The PDK used here is ASAP7 with modified .lib files: the timing, capacitance and power values were changed, while the .lef, .gds and wire RC files are unchanged. All results below are for the modified .lib, and differ from what the original PDK gives.

[src/rtl/pipe_pkg.sv]
// Shared pipeline-stage definitions: occupancy encoding and the named bundle
// widths each stage register is instantiated with.
package pipe_pkg;

  typedef enum logic [1:0] {
    OCC_EMPTY = 2'd0,
    OCC_ONE   = 2'd1,
    OCC_FULL  = 2'd2
  } occ_e;

  localparam int IF_ID_CTRL_W  = 1;
  localparam int ID_EX_CTRL_W  = 9;
  localparam int EX_MEM_CTRL_W = 4;
  localparam int MEM_WB_CTRL_W = 2;
  localparam int PIPE_DATA_W   = 32;
  localparam int STALL_CNT_W   = 16;

endpackage

[src/rtl/pipe_slot.sv]
// One valid+ctrl+data holding register. Clear wins over load; contents are
// zeroed whenever the slot empties, so outputs read zero on a bubble.
module pipe_slot #(
  parameter int CTRL_W = 2,
  parameter int DATA_W = 32
) (
  input  logic              clk,
  input  logic              rst_n,
  input  logic              clear,
  input  logic              load,
  input  logic [CTRL_W-1:0] ld_ctrl,
  input  logic [DATA_W-1:0] ld_data,
  output logic              vld,
  output logic [CTRL_W-1:0] ctrl,
  output logic [DATA_W-1:0] data
);

  logic              vld_p0;
  logic [CTRL_W-1:0] ctrl_p0;
  logic [DATA_W-1:0] data_p0;

  // slot register
  always_ff @(posedge clk) begin
    if (!rst_n || clear) begin
      vld_p0  <= 1'b0;
      ctrl_p0 <= '0;
      data_p0 <= '0;
    end else if (load) begin
      vld_p0  <= 1'b1;
      ctrl_p0 <= ld_ctrl;
      data_p0 <= ld_data;
    end
  end

  assign vld  = vld_p0;
  assign ctrl = ctrl_p0 & {CTRL_W{vld_p0}};
  assign data = data_p0 & {DATA_W{vld_p0}};

endmodule

[src/rtl/pipe_stage_skid.sv]
// Generic pipeline stage register with valid/ready handshake, flush, bubble
// gating, optional two-entry skid buffer and a saturating stall counter.
module pipe_stage_skid
  import pipe_pkg::*;
#(
  parameter int DATA_W = PIPE_DATA_W,
  parameter int CTRL_W = MEM_WB_CTRL_W,
  parameter int SKID   = 1,
  parameter int CNT_W  = STALL_CNT_W
) (
  input  logic              clk,
  input  logic              rst_n,
  input  logic              flush,
  input  logic              in_valid,
  output logic              in_ready,
  input  logic [CTRL_W-1:0] in_ctrl,
  input  logic [DATA_W-1:0] in_data,
  output logic              out_valid,
  input  logic              out_ready,
  output logic [CTRL_W-1:0] out_ctrl,
  output logic [DATA_W-1:0] out_data,
  output logic [1:0]        occupancy,
  output logic [CNT_W-1:0]  stall_cycles
);

  occ_e              state_q, state_d;
  logic              accept, emit;
  logic              main_vld, main_load, main_clear, main_from_skid;
  logic [CTRL_W-1:0] main_ctrl, main_ld_ctrl;
  logic [DATA_W-1:0] main_data, main_ld_data;
  logic              skid_vld, skid_load, skid_clear;
  logic [CTRL_W-1:0] skid_ctrl;
  logic [DATA_W-1:0] skid_data;
  logic [CNT_W-1:0]  stall_cnt_q;

  function automatic logic [CNT_W-1:0] sat_inc(input logic [CNT_W-1:0] v);
    return (&v) ? v : v + 1'b1;
  endfunction

  assign accept    = in_valid && in_ready;
  assign emit      = out_valid && out_ready;
  assign out_valid = main_vld;
  assign out_ctrl  = main_ctrl;
  assign out_data  = main_data;
  assign occupancy = {1'b0, main_vld} + {1'b0, skid_vld};

  // occupancy state register
  always_ff @(posedge clk) begin
    if (!rst_n) state_q <= OCC_EMPTY;
    else        state_q <= state_d;
  end

  always_comb begin
    state_d        = state_q;
    main_load      = 1'b0;
    main_clear     = 1'b0;
    main_from_skid = 1'b0;
    skid_load      = 1'b0;
    skid_clear     = 1'b0;
    unique case (state_q)
      OCC_EMPTY: begin
        if (accept) begin
          main_load = 1'b1;
          state_d   = OCC_ONE;
        end
      end
      OCC_ONE: begin
        if (accept && !emit) begin
          skid_load = 1'b1;
          state_d   = OCC_FULL;
        end else if (accept) begin
          main_load = 1'b1;
        end else if (emit) begin
          main_clear = 1'b1;
          state_d    = OCC_EMPTY;
        end
      end
      OCC_FULL: begin
        if (emit) begin
          main_load      = 1'b1;
          main_from_skid = 1'b1;
          skid_clear     = 1'b1;
          state_d        = OCC_ONE;
        end
      end
      default: state_d = OCC_EMPTY;
    endcase
    // flush squashes everything, including a same-cycle accept
    if (flush) begin
      main_clear = 1'b1;
      skid_clear = 1'b1;
      state_d    = OCC_EMPTY;
    end
  end

  assign main_ld_ctrl = main_from_skid ? skid_ctrl : in_ctrl;
  assign main_ld_data = main_from_skid ? skid_data : in_data;

  pipe_slot #(.CTRL_W(CTRL_W), .DATA_W(DATA_W)) u_main (
    .clk     (clk),
    .rst_n   (rst_n),
    .clear   (main_clear),
    .load    (main_load),
    .ld_ctrl (main_ld_ctrl),
    .ld_data (main_ld_data),
    .vld     (main_vld),
    .ctrl    (main_ctrl),
    .data    (main_data)
  );

  generate
    if (SKID != 0) begin : g_skid
      logic in_ready_q;

      pipe_slot #(.CTRL_W(CTRL_W), .DATA_W(DATA_W)) u_skid (
        .clk     (clk),
        .rst_n   (rst_n),
        .clear   (skid_clear),
        .load    (skid_load),
        .ld_ctrl (in_ctrl),
        .ld_data (in_data),
        .vld     (skid_vld),
        .ctrl    (skid_ctrl),
        .data    (skid_data)
      );

      // registered ready breaks the backward path from out_ready
      always_ff @(posedge clk) begin
        if (!rst_n) in_ready_q <= 1'b1;
        else        in_ready_q <= (state_d != OCC_FULL);
      end
      assign in_ready = in_ready_q;
    end else begin : g_noskid
      logic unused_skid;
      assign unused_skid = skid_load ^ skid_clear;
      assign skid_vld    = 1'b0;
      assign skid_ctrl   = '0;
      assign skid_data   = '0;
      assign in_ready    = !out_valid || out_ready;
    end
  endgenerate

  // stall counter: cleared by reset only, survives flush
  always_ff @(posedge clk) begin
    if (!rst_n)                       stall_cnt_q <= '0;
    else if (out_valid && !out_ready) stall_cnt_q <= sat_inc(stall_cnt_q);
  end

  assign stall_cycles = stall_cnt_q;

endmodule
[config.mk]
export PLATFORM = asap7
export DESIGN_NAME = pipe_stage_skid
export DESIGN_NICKNAME = d
export VERILOG_FILES = /design/src/rtl/pipe_pkg.sv /design/src/rtl/pipe_slot.sv /design/src/rtl/pipe_stage_skid.sv
export SDC_FILE = /design/constraint.sdc
export NUM_CORES = 1
export LEC_CHECK = 0
export BUFFER_PORTS_ARGS = -buffer_cell BUFx2_ASAP7_75t_R
export CAP_MARGIN = 20
export CORE_MARGIN = 2
export CORE_UTILIZATION = 57
export CORNER = TC
export DETAILED_ROUTE_END_ITERATION = 6
export PLACE_DENSITY = 0.81
export SLEW_MARGIN = 0
export SYNTH_ARGS = -nofsm -noshare
export SYNTH_HDL_FRONTEND = slang
export SYNTH_SLANG_ARGS = --single-unit
export TC_NLDM_LIB_FILES = /design/modified/asap7sc7p5t_AO_RVT_TT_nldm_211120.lib /design/modified/asap7sc7p5t_INVBUF_RVT_TT_nldm_220122.lib /design/modified/asap7sc7p5t_OA_RVT_TT_nldm_211120.lib /design/modified/asap7sc7p5t_SIMPLE_RVT_TT_nldm_211120.lib /design/modified/asap7sc7p5t_SEQ_RVT_TT_nldm_220123.lib
[constraint.sdc]
# times in ps, capacitances in fF
create_clock -name clk -period 360 [get_ports clk]
set_clock_uncertainty 20 [all_clocks]
set_input_delay 36 -clock clk [delete_from_list [all_inputs] [get_ports clk]]
set_output_delay 36 -clock clk [all_outputs]
set_load 5 [all_outputs]
[asap7_excerpts/config.mk]
# Excerpt of asap7/config.mk
# The design's config.mk overrides what is set with ?=.
export DONT_USE_CELLS          = *x1p*_ASAP7* *xp*_ASAP7*
export DONT_USE_CELLS          += SDF* ICG*
export PLACE_DENSITY ?= 0.60
export MIN_ROUTING_LAYER       ?= M2
export MIN_CLK_ROUTING_LAYER   ?= M4
export MAX_ROUTING_LAYER       ?= M7
[asap7_excerpts/tech.lef]
# Excerpt of asap7/lef/asap7_tech_1x_201209.lef
LAYER M1
  TYPE ROUTING ;
  DIRECTION VERTICAL ;
  PITCH 0.036 ;
  WIDTH 0.018 ;
END M1
LAYER M2
  TYPE ROUTING ;
  DIRECTION HORIZONTAL ;
  WIDTH 0.018 ;
  PITCH 0.045 0.036 ;
END M2
LAYER M3
  TYPE ROUTING ;
  DIRECTION VERTICAL ;
  PITCH 0.036 ;
  WIDTH 0.018 ;
END M3
LAYER M4
  TYPE ROUTING ;
  DIRECTION HORIZONTAL ;
  PITCH 0.048 ;
  WIDTH 0.024 ;
END M4
LAYER M5
  TYPE ROUTING ;
  DIRECTION VERTICAL ;
  PITCH 0.048 ;
  WIDTH 0.024 ;
END M5
LAYER M6
  TYPE ROUTING ;
  DIRECTION HORIZONTAL ;
  PITCH 0.064 ;
  WIDTH 0.032 ;
END M6
LAYER M7
  TYPE ROUTING ;
  DIRECTION VERTICAL ;
  PITCH 0.064 ;
  WIDTH 0.032 ;
  TYPE ROUTING ;
  DIRECTION VERTICAL ;
END M7
# Excerpt of asap7/lef/asap7sc7p5t_28_R_1x_220121a.lef
SITE asap7sc7p5t
  CLASS CORE ;
  SIZE 0.054 BY 0.270 ;
END asap7sc7p5t
[asap7_excerpts/setRC.tcl]
# Excerpt of asap7/setRC.tcl
# Resistance in kohm and capacitance in fF, per um of wire. Final timing uses extracted values instead.
set_layer_rc -layer M2 -resistance 4.62311E-02 -capacitance 1.84542E-01
set_layer_rc -layer M3 -resistance 3.63251E-02 -capacitance 1.53955E-01
set_layer_rc -layer M4 -resistance 2.03083E-02 -capacitance 1.89434E-01
set_layer_rc -layer M5 -resistance 1.93005E-02 -capacitance 1.71593E-01
set_layer_rc -layer M6 -resistance 1.18619E-02 -capacitance 1.76146E-01
set_layer_rc -layer M7 -resistance 1.25311E-02 -capacitance 1.47030E-01
set_wire_rc -signal -resistance 3.23151E-02 -capacitance 1.73323E-01
set_wire_rc -clock -resistance 5.13971E-02 -capacitance 1.44549E-01
[asap7_excerpts/modified/cells.lib]
/* modified .lib (not the original values) */
/* An excerpt, not the whole library; the values are the modified ones that the flow read. Cells:
   for some kinds of gate, the type with the most total area after synthesis of the first run. It
   also covers part of the worst setup path after layout of the first run. Delay tables are given
   for some arcs of that path, cut to the rows and columns near its slews and loads. The other
   tables are samples, cut to their first index points. Units and nominal conditions, the same in
   each file, are given once. Everything else is left out. */
/* /design/modified/asap7sc7p5t_AO_RVT_TT_nldm_211120.lib (modified) */
library (asap7sc7p5t_AO_RVT_TT_nldm_211120) {
  delay_model : table_lookup;
  capacitive_load_unit (1,ff);
  leakage_power_unit : "1pW";
  time_unit : "1ps";
  voltage_unit : "1V";
  nom_voltage : 0.7;
  lu_table_template (delay_template_7x7_x1) {
    variable_1 : input_net_transition;
    variable_2 : total_output_net_capacitance;
  }
  cell (AO21x1_ASAP7_75t_R) {
    area : 0.08748;
    leakage_power () {
      value : 139.533;
    }
    pin (Y) {
      direction : output;
      function : "(A1 * A2) + (B)";
      timing () {
        related_pin : "A1";
        timing_sense : positive_unate;
        timing_type : combinational;
        cell_rise (delay_template_7x7_x1) {
          index_1 ("5, 10");
          index_2 ("0.72, 1.44");
          values ( \
            "12.6214, 15.0986", \
            "13.46, 15.9361" \
          );
        }
      }
    }
    pin (A1) {
      direction : input;
      capacitance : 0.578266;
    }
    pin (A2) {
      direction : input;
      capacitance : 0.592821;
    }
    pin (B) {
      direction : input;
      capacitance : 0.593566;
    }
  }
}
/* /design/modified/asap7sc7p5t_INVBUF_RVT_TT_nldm_220122.lib (modified) */
library (asap7sc7p5t_INVBUF_RVT_TT_nldm_211120) {
  lu_table_template (delay_template_7x7_x1) {
    variable_1 : input_net_transition;
    variable_2 : total_output_net_capacitance;
  }
  cell (BUFx2_ASAP7_75t_R) {
    area : 0.0729;
    leakage_power () {
      value : 178.718;
    }
    pin (Y) {
      direction : output;
      function : "A";
      timing () {
        related_pin : "A";
        timing_sense : positive_unate;
        timing_type : combinational;
        cell_fall (delay_template_7x7_x1) {
          index_1 ("20, 40");
          index_2 ("1.44, 2.88, 5.76");
          values ( \
            "26.6944, 30.0374, 35.8574", \
            "33.9039, 37.4322, 43.3504" \
          );
        }
      }
    }
    pin (A) {
      direction : input;
      capacitance : 0.464823;
    }
  }
  cell (BUFx4f_ASAP7_75t_R) {
    area : 0.11664;
    pin (Y) {
      direction : output;
      function : "A";
      timing () {
        related_pin : "A";
        timing_sense : positive_unate;
        timing_type : combinational;
        cell_rise (delay_template_7x7_x1) {
          index_1 ("40, 80");
          index_2 ("23.04, 46.08");
          values ( \
            "53.4526, 79.0914", \
            "61.3619, 87.1616" \
          );
        }
      }
    }
    pin (A) {
      direction : input;
      capacitance : 0.873645;
    }
  }
  cell (INVx1_ASAP7_75t_R) {
    area : 0.04374;
    leakage_power () {
      value : 41.4386;
    }
    pin (Y) {
      direction : output;
      function : "!A";
      timing () {
        related_pin : "A";
        timing_sense : negative_unate;
        timing_type : combinational;
        cell_rise (delay_template_7x7_x1) {
          index_1 ("5, 10, 20");
          index_2 ("0.72, 1.44, 2.88");
          values ( \
            "6.49272, 9.25077, 14.641", \
            "8.1774, 10.9189, 16.2741", \
            "10.8976, 14.3525, 19.8947" \
          );
        }
      }
    }
    pin (A) {
      direction : input;
      capacitance : 0.464946;
    }
  }
}
/* /design/modified/asap7sc7p5t_OA_RVT_TT_nldm_211120.lib (modified) */
library (asap7sc7p5t_OA_RVT_TT_nldm_211120) {
  lu_table_template (delay_template_7x7_x1) {
    variable_1 : input_net_transition;
    variable_2 : total_output_net_capacitance;
  }
  power_lut_template (power_template_7x7_x1) {
    variable_1 : input_transition_time;
    variable_2 : total_output_net_capacitance;
  }
  cell (OA211x2_ASAP7_75t_R) {
    area : 0.11664;
    leakage_power () {
      value : 134.679;
    }
    pin (Y) {
      direction : output;
      function : "(A1 * B * C) + (A2 * B * C)";
      timing () {
        related_pin : "A1";
        timing_sense : positive_unate;
        timing_type : combinational;
        cell_rise (delay_template_7x7_x1) {
          index_1 ("5, 10, 20");
          index_2 ("1.44, 2.88, 5.76");
          values ( \
            "34.1245, 39.5552, 48.6224", \
            "35.9522, 41.3897, 50.4461", \
            "39.9669, 45.3848, 54.4145" \
          );
        }
      }
      internal_power () {
        related_pin : "C";
        when : "(!A1 * A2 * B)";
        rise_power (power_template_7x7_x1) {
          index_1 ("5, 10, 20");
          index_2 ("1.44, 2.88, 5.76");
          values ( \
            "0.231713, 0.239324, 0.249048", \
            "0.229286, 0.237068, 0.247461", \
            "0.227557, 0.234743, 0.244511" \
          );
        }
      }
    }
    pin (A1) {
      direction : input;
      capacitance : 0.517378;
    }
    pin (A2) {
      direction : input;
      capacitance : 0.547922;
    }
    pin (B) {
      direction : input;
      capacitance : 0.417441;
    }
    pin (C) {
      direction : input;
      capacitance : 0.428721;
    }
  }
}
/* /design/modified/asap7sc7p5t_SIMPLE_RVT_TT_nldm_211120.lib (modified) */
library (asap7sc7p5t_SIMPLE_RVT_TT_nldm_211120) {
  lu_table_template (delay_template_7x7_x1) {
    variable_1 : input_net_transition;
    variable_2 : total_output_net_capacitance;
  }
  power_lut_template (power_template_7x7_x1) {
    variable_1 : input_transition_time;
    variable_2 : total_output_net_capacitance;
  }
  cell (AND2x2_ASAP7_75t_R) {
    area : 0.08748;
    leakage_power () {
      value : 175.25;
    }
    pin (Y) {
      direction : output;
      function : "(A * B)";
      timing () {
        related_pin : "A";
        timing_sense : positive_unate;
        timing_type : combinational;
        cell_rise (delay_template_7x7_x1) {
          index_1 ("5, 10, 20");
          index_2 ("1.44, 2.88, 5.76");
          values ( \
            "20.2102, 23.937, 30.4119", \
            "21.47, 25.1856, 31.6854", \
            "23.8711, 27.5802, 34.0634" \
          );
        }
      }
    }
    pin (A) {
      direction : input;
      capacitance : 0.468826;
    }
    pin (B) {
      direction : input;
      capacitance : 0.510532;
    }
  }
  cell (NAND2x1_ASAP7_75t_R) {
    area : 0.08748;
    leakage_power () {
      value : 88.4984;
    }
    pin (Y) {
      direction : output;
      function : "(!A) + (!B)";
      timing () {
        related_pin : "A";
        timing_sense : negative_unate;
        timing_type : combinational;
        cell_rise (delay_template_7x7_x1) {
          index_1 ("5, 10");
          index_2 ("0.72, 1.44, 2.88");
          values ( \
            "7.78283, 10.006, 14.3421", \
            "9.06937, 11.3655, 15.6871" \
          );
        }
      }
      internal_power () {
        related_pin : "B";
        rise_power (power_template_7x7_x1) {
          index_1 ("5, 10");
          index_2 ("0.72, 1.44, 2.88");
          values ( \
            "0.178383, 0.185479, 0.191227", \
            "0.171366, 0.176925, 0.183356" \
          );
        }
      }
    }
    pin (A) {
      direction : input;
      capacitance : 0.722834;
    }
    pin (B) {
      direction : input;
      capacitance : 0.722942;
    }
  }
  cell (NOR2x1_ASAP7_75t_R) {
    area : 0.08748;
    pin (Y) {
      direction : output;
      function : "(!A * !B)";
      timing () {
        related_pin : "A";
        timing_sense : negative_unate;
        timing_type : combinational;
        cell_fall (delay_template_7x7_x1) {
          index_1 ("40, 80, 160, 320");
          index_2 ("0.72, 1.44, 2.88");
          values ( \
            "20.2823, 24.6287, 31.4328", \
            "27.4248, 32.9375, 42.3342", \
            "37.0666, 44.6303, 57.4161", \
            "50.7599, 60.8956, 78.0026" \
          );
        }
      }
    }
    pin (A) {
      direction : input;
      capacitance : 0.811102;
    }
    pin (B) {
      direction : input;
      capacitance : 0.823916;
    }
  }
  cell (NOR3x1_ASAP7_75t_R) {
    area : 0.16038;
    leakage_power () {
      value : 100.244;
    }
    pin (Y) {
      direction : output;
      function : "(!A * !B * !C)";
    }
    pin (A) {
      direction : input;
      capacitance : 1.06583;
    }
    pin (B) {
      direction : input;
      capacitance : 1.03535;
    }
    pin (C) {
      direction : input;
      capacitance : 1.00051;
    }
  }
  cell (OR3x1_ASAP7_75t_R) {
    area : 0.08748;
    leakage_power () {
      value : 144.228;
    }
    pin (Y) {
      direction : output;
      function : "(A) + (B) + (C)";
      timing () {
        related_pin : "A";
        timing_sense : positive_unate;
        timing_type : combinational;
        cell_rise (delay_template_7x7_x1) {
          index_1 ("5, 10, 20");
          index_2 ("0.72, 1.44, 2.88");
          values ( \
            "11.7081, 14.4012, 19.519", \
            "13.1828, 15.8707, 20.9966", \
            "15.7128, 18.4072, 23.5388" \
          );
        }
      }
    }
    pin (A) {
      direction : input;
      capacitance : 0.461377;
    }
    pin (B) {
      direction : input;
      capacitance : 0.431388;
    }
    pin (C) {
      direction : input;
      capacitance : 0.431611;
    }
  }
  cell (XNOR2x2_ASAP7_75t_R) {
    area : 0.16038;
    leakage_power () {
      value : 290.941;
    }
    pin (Y) {
      direction : output;
      function : "(A * B) + (!A * !B)";
      timing () {
        related_pin : "A";
        timing_sense : positive_unate;
        timing_type : combinational;
        when : "B";
        cell_rise (delay_template_7x7_x1) {
          index_1 ("5, 10");
          index_2 ("1.44, 2.88");
          values ( \
            "16.7581, 19.5862", \
            "17.6417, 20.4695" \
          );
        }
      }
    }
    pin (A) {
      direction : input;
      capacitance : 0.719765;
    }
    pin (B) {
      direction : input;
      capacitance : 0.695858;
    }
  }
}
/* /design/modified/asap7sc7p5t_SEQ_RVT_TT_nldm_220123.lib (modified) */
library (asap7sc7p5t_SEQ_RVT_TT_nldm_220123) {
  lu_table_template (delay_template_7x7) {
    variable_1 : input_net_transition;
    variable_2 : total_output_net_capacitance;
  }
  power_lut_template (passive_power_template_7x1) {
    variable_1 : input_transition_time;
  }
  cell (DFFHQNx1_ASAP7_75t_R) {
    area : 0.2916;
    leakage_power () {
      value : 397.445;
    }
    pin (QN) {
      direction : output;
      function : "IQN";
      timing () {
        related_pin : "CLK";
        timing_sense : non_unate;
        timing_type : rising_edge;
        cell_rise (delay_template_7x7) {
          index_1 ("10, 20, 40");
          index_2 ("5.76, 11.52");
          values ( \
            "62.0289, 81.6458", \
            "64.7346, 84.3512", \
            "69.2203, 88.8482" \
          );
        }
      }
    }
    pin (CLK) {
      direction : input;
      capacitance : 0.384536;
      internal_power () {
        when : "(!D * !QN)";
        fall_power (passive_power_template_7x1) {
          index_1 ("5, 10");
          values ( \
            "0.533668, 0.530477" \
          );
        }
      }
    }
    pin (D) {
      direction : input;
      capacitance : 0.452646;
    }
    ff (IQN,IQNN) {
      clocked_on : "CLK";
      next_state : "!D";
    }
  }
}
Results with the modified .lib:
# ---- Word-level counts from Yosys, hierarchy flattened
# Index checks and enable logic that the tools add are counted.
# W data, S select, Z words.
dict set report word_totals {
  register_bits 89
  in_bits 39
  output_inout_bits 54
  wordCells 52
}
dict set report op_classes {
  add_sub_neg 2
  eq_ne 3
  muxes 21
  bitwise 5
  reduce_logical 12
}
# cell n
set ops {}
lappend ops {{$and A32 B32 Y32} 2}
lappend ops {{$mux W32} 1}
lappend ops {{$add A16 B1 Y16 const B} 1}
lappend ops {{$reduce_and A16 Y1} 1}
lappend ops {{$mux W2} 7}
lappend ops {{$mux W1} 11}
lappend ops {{$pmux W2 S3} 1}
lappend ops {{$and A2 B2 Y2} 2}
lappend ops {{$logic_and A1 B1 Y1} 4}
lappend ops {{$logic_not A1 Y1} 3}
lappend ops {{$pmux W1 S3} 1}
lappend ops {{$add A1 B1 Y2} 1}
lappend ops {{$eq A2 B1 Y1 const B} 1}
lappend ops {{$eq A2 B2 Y1 const B} 1}
lappend ops {{$logic_not A2 Y1} 1}
lappend ops {{$logic_or A1 B1 Y1} 2}
lappend ops {{$ne A2 B2 Y1 const B} 1}
lappend ops {{$reduce_and A2 Y1} 1}
lappend ops {{$not A1 Y1} 1}

# ---- Depth between registers and ports, before layout
# Gate-level depths: netlist of the first run.
dict set report depth {
  depth_word 7
  depth_mapped 8
  depth_no_buf 5
}

# ---- By module
# Synthesis of the first run repeated with hierarchy kept, for this count alone.
dict set report unflattened {
  hier_cells 594
  area_unflattened_um2 73.425
}
# mod n_inst cells_each area_each_um2 seq_area_each_um2
set modules_own_cells {}
lappend modules_own_cells {pipe_slot 2 192 25.019 10.206}
lappend modules_own_cells {pipe_stage_skid 1 210 23.386 5.540}

# ---- Least setup slack after synthesis of the first run
# OpenSTA, ideal clock, no wires.
dict set report synth_timing {
  path_kind {flip-flop to flip-flop}
  from {register stall_cnt_q[3], in the netlist stall_cycles[3]}
  to {register stall_cnt_q[15], in the netlist stall_cycles[15]}
  setup_ps 17.7
  arrival_time_ps 234.2
  required_time_ps 322.3
  path_slack_ps 88.1
  path_stages_with_launch 6
  path_buffers 0
  period_less_slack_ps 271.9
  path_cell_list {DFFHQNx1 -> OR5x1 -> OR4x1 -> OR4x2 -> OR4x1 -> OAI21x1}
}
dict set report synth_via {
  elab_chain_len 3
  elab_cells_between_ends 4
  classes_between {add/sub: 1; bitwise: 1; reduce/logical: 2}
}
# item line
set synth_lines {}
lappend synth_lines {{start: declaration} pipe_stage_skid.sv:34} ;# logic [CNT_W-1:0] stall_cnt_q;
lappend synth_lines {{start signal: assignment} pipe_stage_skid.sv:146} ;# else if (out_valid && !out_ready) stall_cnt_q <= sat_inc(stall_cnt_q);
lappend synth_lines {{branches (longest 3 deep; another with $add A16 B1 Y16)} -}
# Several ways; the timed one is not identified.
# A chain may end at the register's enable or synchronous reset.

# ---- Worst setup path after layout of the first run
dict set report layout_timing {
  from {register u_main.vld_p0, in the netlist u_main.vld}
  to {output out_data[11]}
}
dict set report layout_via {
  elab_chain_len 1
}
# item line
set layout_lines {}
lappend layout_lines {{start: declaration} pipe_slot.sv:18} ;# logic vld_p0;
lappend layout_lines {{start signal: assignment} pipe_slot.sv:25} ;# vld_p0 <= 1'b0;
lappend layout_lines {{start signal: assignment} pipe_slot.sv:29} ;# vld_p0 <= 1'b1;
lappend layout_lines {{$and A32 B32 Y32} pipe_slot.sv:37} ;# assign data = data_p0 & {DATA_W{vld_p0}};
lappend layout_lines {{end: declaration} pipe_stage_skid.sv:21} ;# output logic [DATA_W-1:0] out_data,
# No other way between the ends.

# ---- Use of the excerpt's cells after synthesis of the first run
# cell_type n area_um2
set synth_cell_usage {}
lappend synth_cell_usage {DFFHQNx1 89 25.952}
lappend synth_cell_usage {OA211x2 73 8.515}
lappend synth_cell_usage {NAND2x1 73 6.386}
lappend synth_cell_usage {NOR3x1 34 5.453}
lappend synth_cell_usage {NOR2x1 40 3.499}
lappend synth_cell_usage {AO21x1 39 3.412}
lappend synth_cell_usage {BUFx2 17 1.239}
lappend synth_cell_usage {INVx1 26 1.137}
lappend synth_cell_usage {OR3x1 10 0.875}
lappend synth_cell_usage {AND2x2 6 0.525}
lappend synth_cell_usage {XNOR2x2 2 0.321}
lappend synth_cell_usage {BUFx4f 2 0.233}
lappend synth_cell_usage {{types not in the excerpt (24)} 67 7.640}
lappend synth_cell_usage {{all cells} 478 65.187}

# ---- Worst setup path after layout of the first run, arc by arc
# With extracted wires. A load is pins plus wire; the timer also models wire resistance, so a delay can differ from the table's value at that load.
dict set report layout_launch {
  path_kind {flip-flop to output port}
  launch_clock_arrival_ps 69.1
}
# cell_type arc edge_in_out wire_delay_in_ps input_slew_ps fanout load_cap_fF cell_delay_ps
set layout_arcs {}
lappend layout_arcs {DFFHQNx1 {CLK -> QN} {rise -> rise} 0.0 26.7 7 5.88 66.3}
lappend layout_arcs {BUFx4f {A -> Y} {rise -> rise} 0.5 52.6 37 35.07 62.0}
lappend layout_arcs {NOR2x1 {A -> Y} {rise -> fall} 16.6 111.6 1 0.63 30.5}
lappend layout_arcs {BUFx2 {A -> Y} {fall -> fall} 0.1 30.8 1 5.32 38.5}
dict set report layout_path_end {
  arrival_time_ps 284.4
  required_time_ps 304.0
  path_slack_ps 19.6
}

Results with the modified .lib:
==> results.json, run 1 <==
{
  "status": "finished clean",
  "yosys-top-cells-area": "DFFHQNx1, OA211x2, NAND2x1",
  "r2r_slack_ps": 51,
  "gr-total-overflow": 0,
  "final_max_slew_viol_count": 0,
  "crit_path_end_kind": "output pin",
  "hold_depth": 3,
  "die_h_um": 14.7,
  "fmax_mhz": 2940,
  "critPathMaxFanout": 37,
  "via_count": 4671,
  "ys_seq_area_share_pct": 39.8,
  "drive_gt1_share_pct": 43.4,
  "relSlewSlack_pct": 56.6,
  "place_ws_ps": 52.5,
  "cts_made_buffers": 9,
  "final_net_count": 628,
  "syn_area_per_cell_um2": 0.136,
  "power_density_nw_per_um2": 7260,
  "grt_first_pass_wirelength_um": 2090,
  "n_antenna_cell": 0,
  "r2r_cells": 6,
  "root_buffer": "BUFx4",
  "rows": 39,
  "fin_setup_tns_ps": 0,
  "syn_area_um2": 65.2,
  "worstSkewPairLatency_ps": 70,
  "yosysTopAreaCellShare_pct": 39.8,
  "areaGrowthSynthToFinish_pct": 17.2,
  "drc_errors": 0,
  "core_um2": 112,
  "synth_cell_types": 36,
  "track_usage_pct": 7.22,
  "hpwl_um": 877,
  "syn_inst": 478,
  "viasPerCell": 6.95,
  "clock_path_buffers": 2,
  "yosysWarnings": 1,
  "synth_top_area_cell": "DFFHQNx1",
  "cts_post_setup_buffers_inserted": 0,
  "clk_transition_reported_paths_ps": 28,
  "ys_async_sr_fraction_pct": 0,
  "leakage_nw": 86.4,
  "ys.flop_type": "DFFHQNx1",
  "vdd_ir_drop_max_uv": 3400,
  "arrival_ps": 284,
  "cts.sinks": 89,
  "hold_viol": 0,
  "rsz0062_at_grt": "no",
  "final_cells": 672,
  "fillers": 572,
  "startpoint_type": "flop",
  "dp.cells": 617,
  "holdCritPathClass": "in -> reg",
  "io_pins": 93,
  "place.port_buffers": 92,
  "layout_setup_ws_ps": 19.6,
  "cts_tree": "built",
  "finalCritPeriodShare_pct": 94.6,
  "wl_um": 1270,
  "tightest_slew_ps": 139,
  "maxCapViolations": 0,
  "setup_viol": 0,
  "postSynthNetCount": 517,
  "die_w_um": 14.7,
  "layout_min_cycle_time_ps": 340,
  "start_util_pct": 58.2,
  "fp.dieArea_um2": 216,
  "critPathRequiredTime_ps": 304,
  "first_iter_violations": 102,
  "htreeDepth": 3,
  "wl_per_cell_um": 1.90,
  "ys_seq_elements": 89,
  "first_global_vias": 4390,
  "gp_congestion": 0.563,
  "firstDrtPassIters": 3,
  "grt_max_degree": 69,
  "critical_path_class": "reg -> out",
  "drtAntennaViolNets": 0
}
cell type report:
cell class	count	area [µm²]	area share (%)
inverters	28	1.28	1.68
clock inverters	1	0.102	0.134
clock buffers	15	2.10	2.75
repair buffers	139	10.6	13.8
multi-input cells	322	34.1	44.6
well taps	78	2.27	2.98
flip-flops and latches	89	26.0	34.0
where the power goes:
| part | total (W) | internal, W | switching (W) |
|---|---|---|---|
| Clock | 0.000196 | 0.000110 | 0.0000861 |
| Combinational | 0.0000711 | 0.0000364 | 0.0000347 |
| Sequential | 0.000287 | 0.000280 | 0.00000660 |
| Total | 0.000554 | 0.000427 | 0.000127 |
cell usage after synthesis (7+ instances only):
master    count
OR3x1        10
NOR2x1       40
AO21x1       39
OA211x2      73
OAI21x1       7
BUFx2        17
BUFx3        12
NOR3x1       34
OA21x2        7
DFFHQNx1     89
INVx1        26
NAND2x1      73
registers in the layout, summed over array words and instances (netlist names):
signal and cells:
g_skid.u_skid.data_p0 32, u_main.data_p0 32, stall_cycles 16, g_skid.u_skid.ctrl_p0 2
state_q 2, u_main.ctrl_p0 2, g_skid.u_skid.vld 1, in_ready 1
u_main.vld 1
cell families (layout without fill, tap and decap cells):
group,Yosys count,after routing,synth area share [%]
AND/OR/NAND/NOR,190,190,30.1
AO/OA/AOI/OAI,129,129,21.4
flip-flops,89,89,39.8
buffers and inverters,67,183,7.90
XOR/XNOR,3,3,0.738
per-layer routing:
metal / track usage, % / up-vias / wire length [µm]
M2: 15.8 / 2463 / 481
M4: 2.64 / 60 / 121
M1: - / 1878 / -
M5: 2.81 / 0 / 64
M6: 0 / 0 / 0
M3: 14.0 / 270 / 606
M7: 0 / - / 0
final timing paths:
| path | start | to |
|---|---|---|
| worst max-delay path | u_main.vld$_SDFFE_PP0P_ | out_data[11] |
| worst min-delay path | in_data[18] | g_skid.u_skid.data_p0[18]$_SDFFE_PP0P_ |
| worst max register to register | state_q[0]$_SDFF_PN0_ | u_main.data_p0[19]$_SDFFE_PP0P_ |
| worst min register to register | stall_cycles[15]$_SDFFE_PN0P_ | stall_cycles[15]$_SDFFE_PN0P_ |
placed cells by master, fill, tap and decap left out:
master    instances
OR2x4             1
OR5x1             1
BUFx4             9
DFFHQNx1         88
OR4x1             6
BUFx8             1
XOR2x2            1
BUFx10            3
BUFx3             2
AND3x1            6
OAI21x1           7
AND5x1            1
BUFx16f           1
NOR2x1           40
NAND2x1          73
AO31x2            1
AOI21x1           1
AND2x4            2
BUFx6f            5
OR4x2             2
AOI211x1          1
NAND3x1           1
OA21x2            7
OR5x2             1
OR3x1            10
AO21x1           39
BUFx2           132
NOR3x1           34
OA211x2          73
DFFHQNx2          1
INVx4             1
OR2x2             2
AND4x1            2
AND3x2            2
INVx1            26
XNOR2x2           2
INVx5             1
AND2x2            6
INVx2             1
BUFx4f            1
critical path: stages, from the launching register on:
cell      delay (ps)
DFFHQNx1          66
BUFx4f            62
NOR2x1            30
BUFx2             38
through the flow:
step	util (%)	cell area (µm²)	total power [W]	hold slack [ps]
3_5_place_dp	63.7	71.3	0.000363	30.4
2_1_floorplan	-	65.2	0.000351	27.3
6_report	68.2	76.4	0.000554	9.09
3_3_place_gp	63.7	71.3	0.000362	29.1
4_1_cts	68.2	76.4	0.000555	8.42
5_1_grt	68.2	76.4	0.000569	5.36
repair_timing:
| action | in CTS | in global routing |
|---|---|---|
| endpoints found under the setup margin | 0 | 24 |
| hold buffers | 39 | 0 |
| hold endpoints to repair | 42 | 0 |
| resized for setup | 0 | 2 |
Note: power is estimated with default switching activity, not from simulation.
==> run 2, diff against run 1 <==
--- a/config.mk
+++ b/config.mk
@@ -8,12 +8,14 @@
 export BUFFER_PORTS_ARGS = -buffer_cell BUFx2_ASAP7_75t_R
 export CAP_MARGIN = 20
 export CORE_MARGIN = 2
-export CORE_UTILIZATION = 57
+export CORE_UTILIZATION = 58
 export CORNER = TC
 export DETAILED_ROUTE_END_ITERATION = 6
-export PLACE_DENSITY = 0.81
+export PLACE_DENSITY = 0.82
 export SLEW_MARGIN = 0
 export SYNTH_ARGS = -nofsm -noshare
 export SYNTH_HDL_FRONTEND = slang
+export SYNTH_HIERARCHICAL = 1
+export SYNTH_MINIMUM_KEEP_SIZE = 0
 export SYNTH_SLANG_ARGS = --single-unit
 export TC_NLDM_LIB_FILES = /design/modified/asap7sc7p5t_AO_RVT_TT_nldm_211120.lib /design/modified/asap7sc7p5t_INVBUF_RVT_TT_nldm_220122.lib /design/modified/asap7sc7p5t_OA_RVT_TT_nldm_211120.lib /design/modified/asap7sc7p5t_SIMPLE_RVT_TT_nldm_211120.lib /design/modified/asap7sc7p5t_SEQ_RVT_TT_nldm_220123.lib
Results with the modified .lib:
==> results.json, run 2 <==
{
  "status": "finished clean",
  "viasPerCell": 6.94,
  "fp.dieArea_um2": 233,
  "start_util_pct": 59.3,
  "place.port_buffers": 92,
  "synth_top_area_cell": "DFFHQNx1",
  "worstSkewPairLatency_ps": 70,
  "grt_first_pass_wirelength_um": 2290,
  "hold_depth": 4,
  "first_iter_violations": 137,
  "power_density_nw_per_um2": 6370,
  "arrival_ps": 270,
  "cts_tree": "built",
  "ys.flop_type": "DFFHQNx1",
  "die_h_um": 15.3,
  "areaGrowthSynthToFinish_pct": 10.9,
  "cts.sinks": 89,
  "io_pins": 93,
  "fin_setup_tns_ps": 0,
  "die_w_um": 15.3,
  "yosysMostFrequentCell": "NOR2x1",
  "drtAntennaViolNets": 0,
  "syn_inst": 594,
  "critical_path_class": "reg -> out",
  "yosysWarnings": 34,
  "r2r_cells": 6,
  "ys_async_sr_fraction_pct": 0,
  "rsz0062_at_grt": "no",
  "core_um2": 124,
  "first_global_vias": 4735,
  "relSlewSlack_pct": 39.0,
  "drc_errors": 0,
  "synth_cell_types": 31,
  "layout_setup_ws_ps": 34.1,
  "tightest_slew_ps": 195,
  "syn_area_per_cell_um2": 0.124,
  "ys_seq_elements": 89,
  "fillers": 667,
  "place_ws_ps": 47.0,
  "track_usage_pct": 7.52,
  "via_count": 5202,
  "yosysTopAreaCellShare_pct": 35.3,
  "final_common_cell": "NOR2x1",
  "clock_path_buffers": 2,
  "wl_per_cell_um": 1.93,
  "hold_viol": 0,
  "postSynthNetCount": 633,
  "crit_path_end_kind": "output pin",
  "critPathRequiredTime_ps": 304,
  "leakage_nw": 98.6,
  "fmax_mhz": 3070,
  "holdCritPathClass": "in -> reg",
  "startpoint_type": "flop",
  "final_net_count": 702,
  "cts_resized": 0,
  "layout_min_cycle_time_ps": 326,
  "gp_congestion": 0.534,
  "n_antenna_cell": 0,
  "maxCapViolations": 0,
  "cts_made_buffers": 9,
  "setup_viol": 0,
  "vdd_ir_drop_max_uv": 3630,
  "syn_area_um2": 73.4,
  "ys_seq_area_share_pct": 35.3,
  "firstDrtPassIters": 4,
  "drive_gt1_share_pct": 49.3,
  "critPathMaxFanout": 34,
  "gr-total-overflow": 0,
  "grt_max_degree": 38,
  "yosys-top-cells-area": "DFFHQNx1, NOR2x1, AND2x2",
  "final_max_slew_viol_count": 0,
  "rows": 41,
  "hpwl_um": 1030,
  "wl_um": 1450,
  "synthTopCellsByCount": "NOR2x1, AND2x2, DFFHQNx1",
  "layout_common_cells": "NOR2x1, AND2x2, BUFx2",
  "finalCritPeriodShare_pct": 90.5,
  "clk_transition_reported_paths_ps": 25,
  "htreeDepth": 3,
  "root_buffer": "BUFx4"
}
## run 2: cell types whose count changed after synthesis, moves of 3 or more
cell     previous run  this run
NOR3x1             34         2
NOR2x1             40       141
BUFx2              17        32
NAND2x1            73         5
OR3x1              10         7
OAI21x1             7        12
OA21x2              7         4
OA211x2            73        79
AND2x2              6       107
## run 2: per-stage QoR
step	std cells	total power, W	utilization [%]	hold slack (ps)	area, µm²
2_1_floorplan	594	0.000347	-	26.4	73.5
3_3_place_gp	730	0.000358	64.1	29.0	79.3
3_5_place_dp	730	0.000358	64.1	30.0	79.3
4_1_cts	750	0.000520	65.8	5.02	81.5
5_1_grt	750	0.000533	65.8	3.11	81.5
6_report	750	0.000519	65.8	7.92	81.5
## run 2: metal layers
layer	up-vias	GRT usage, %	routed length (µm)
M7	-	0	0
M6	0	0	0
M2	2738	17.3	574
M3	294	13.9	651
M4	65	2.44	139
M1	2105	-	-
M5	0	3.25	82
## run 2: critical path, stage by stage (launching register included)
cell      delay [ps]
DFFHQNx1          51
BUFx3             68
NOR2x1            35
BUFx2             41
## run 2: what timing repair did
item,CTS,global route
endpoints found under the hold margin,3,0
hold buffers,4,0
setup buffers,0,0
## run 2: cell families after synthesis
kind of cell	synth area share, %
AO/OA/AOI/OAI	20.8
AND/OR/NAND/NOR	35.0
XOR/XNOR	0.437
flip-flops	35.3
buffers and inverters	8.38
## run 2: layout make-up
class	count	area, µm²	area share, %
Multi-Input combinational cell	426	41.3	50.7
Sequential cell	89	26.0	31.9
Timing Repair Buffer	110	8.69	10.7
Tap cell	82	2.39	2.94
Clock buffer	15	1.79	2.20
Inverter	27	1.22	1.50
Clock inverter	1	0.0729	0.0895
## run 2: worst paths after layout
path,start,endpoint,slack [ps]
setup reg to reg,u_main/vld$_SDFFE_PP0P_,g_skid.u_skid/data_p0[7]$_SDFFE_PP0P_,37
hold / removal,out_ready,stall_cycles[1]$_SDFFE_PN0P_,8
setup / recovery,u_main/vld$_SDFFE_PP0P_,out_data[29],34
hold reg to reg,stall_cycles[10]$_SDFFE_PN0P_,stall_cycles[10]$_SDFFE_PN0P_,31
## run 2: where the power goes
group / switching, W / internal [W] / total, W
logic: 0.0000336 / 0.0000325 / 0.0000662
clock network: 0.0000828 / 0.0000889 / 0.000172
registers: 0.00000404 / 0.000277 / 0.000281
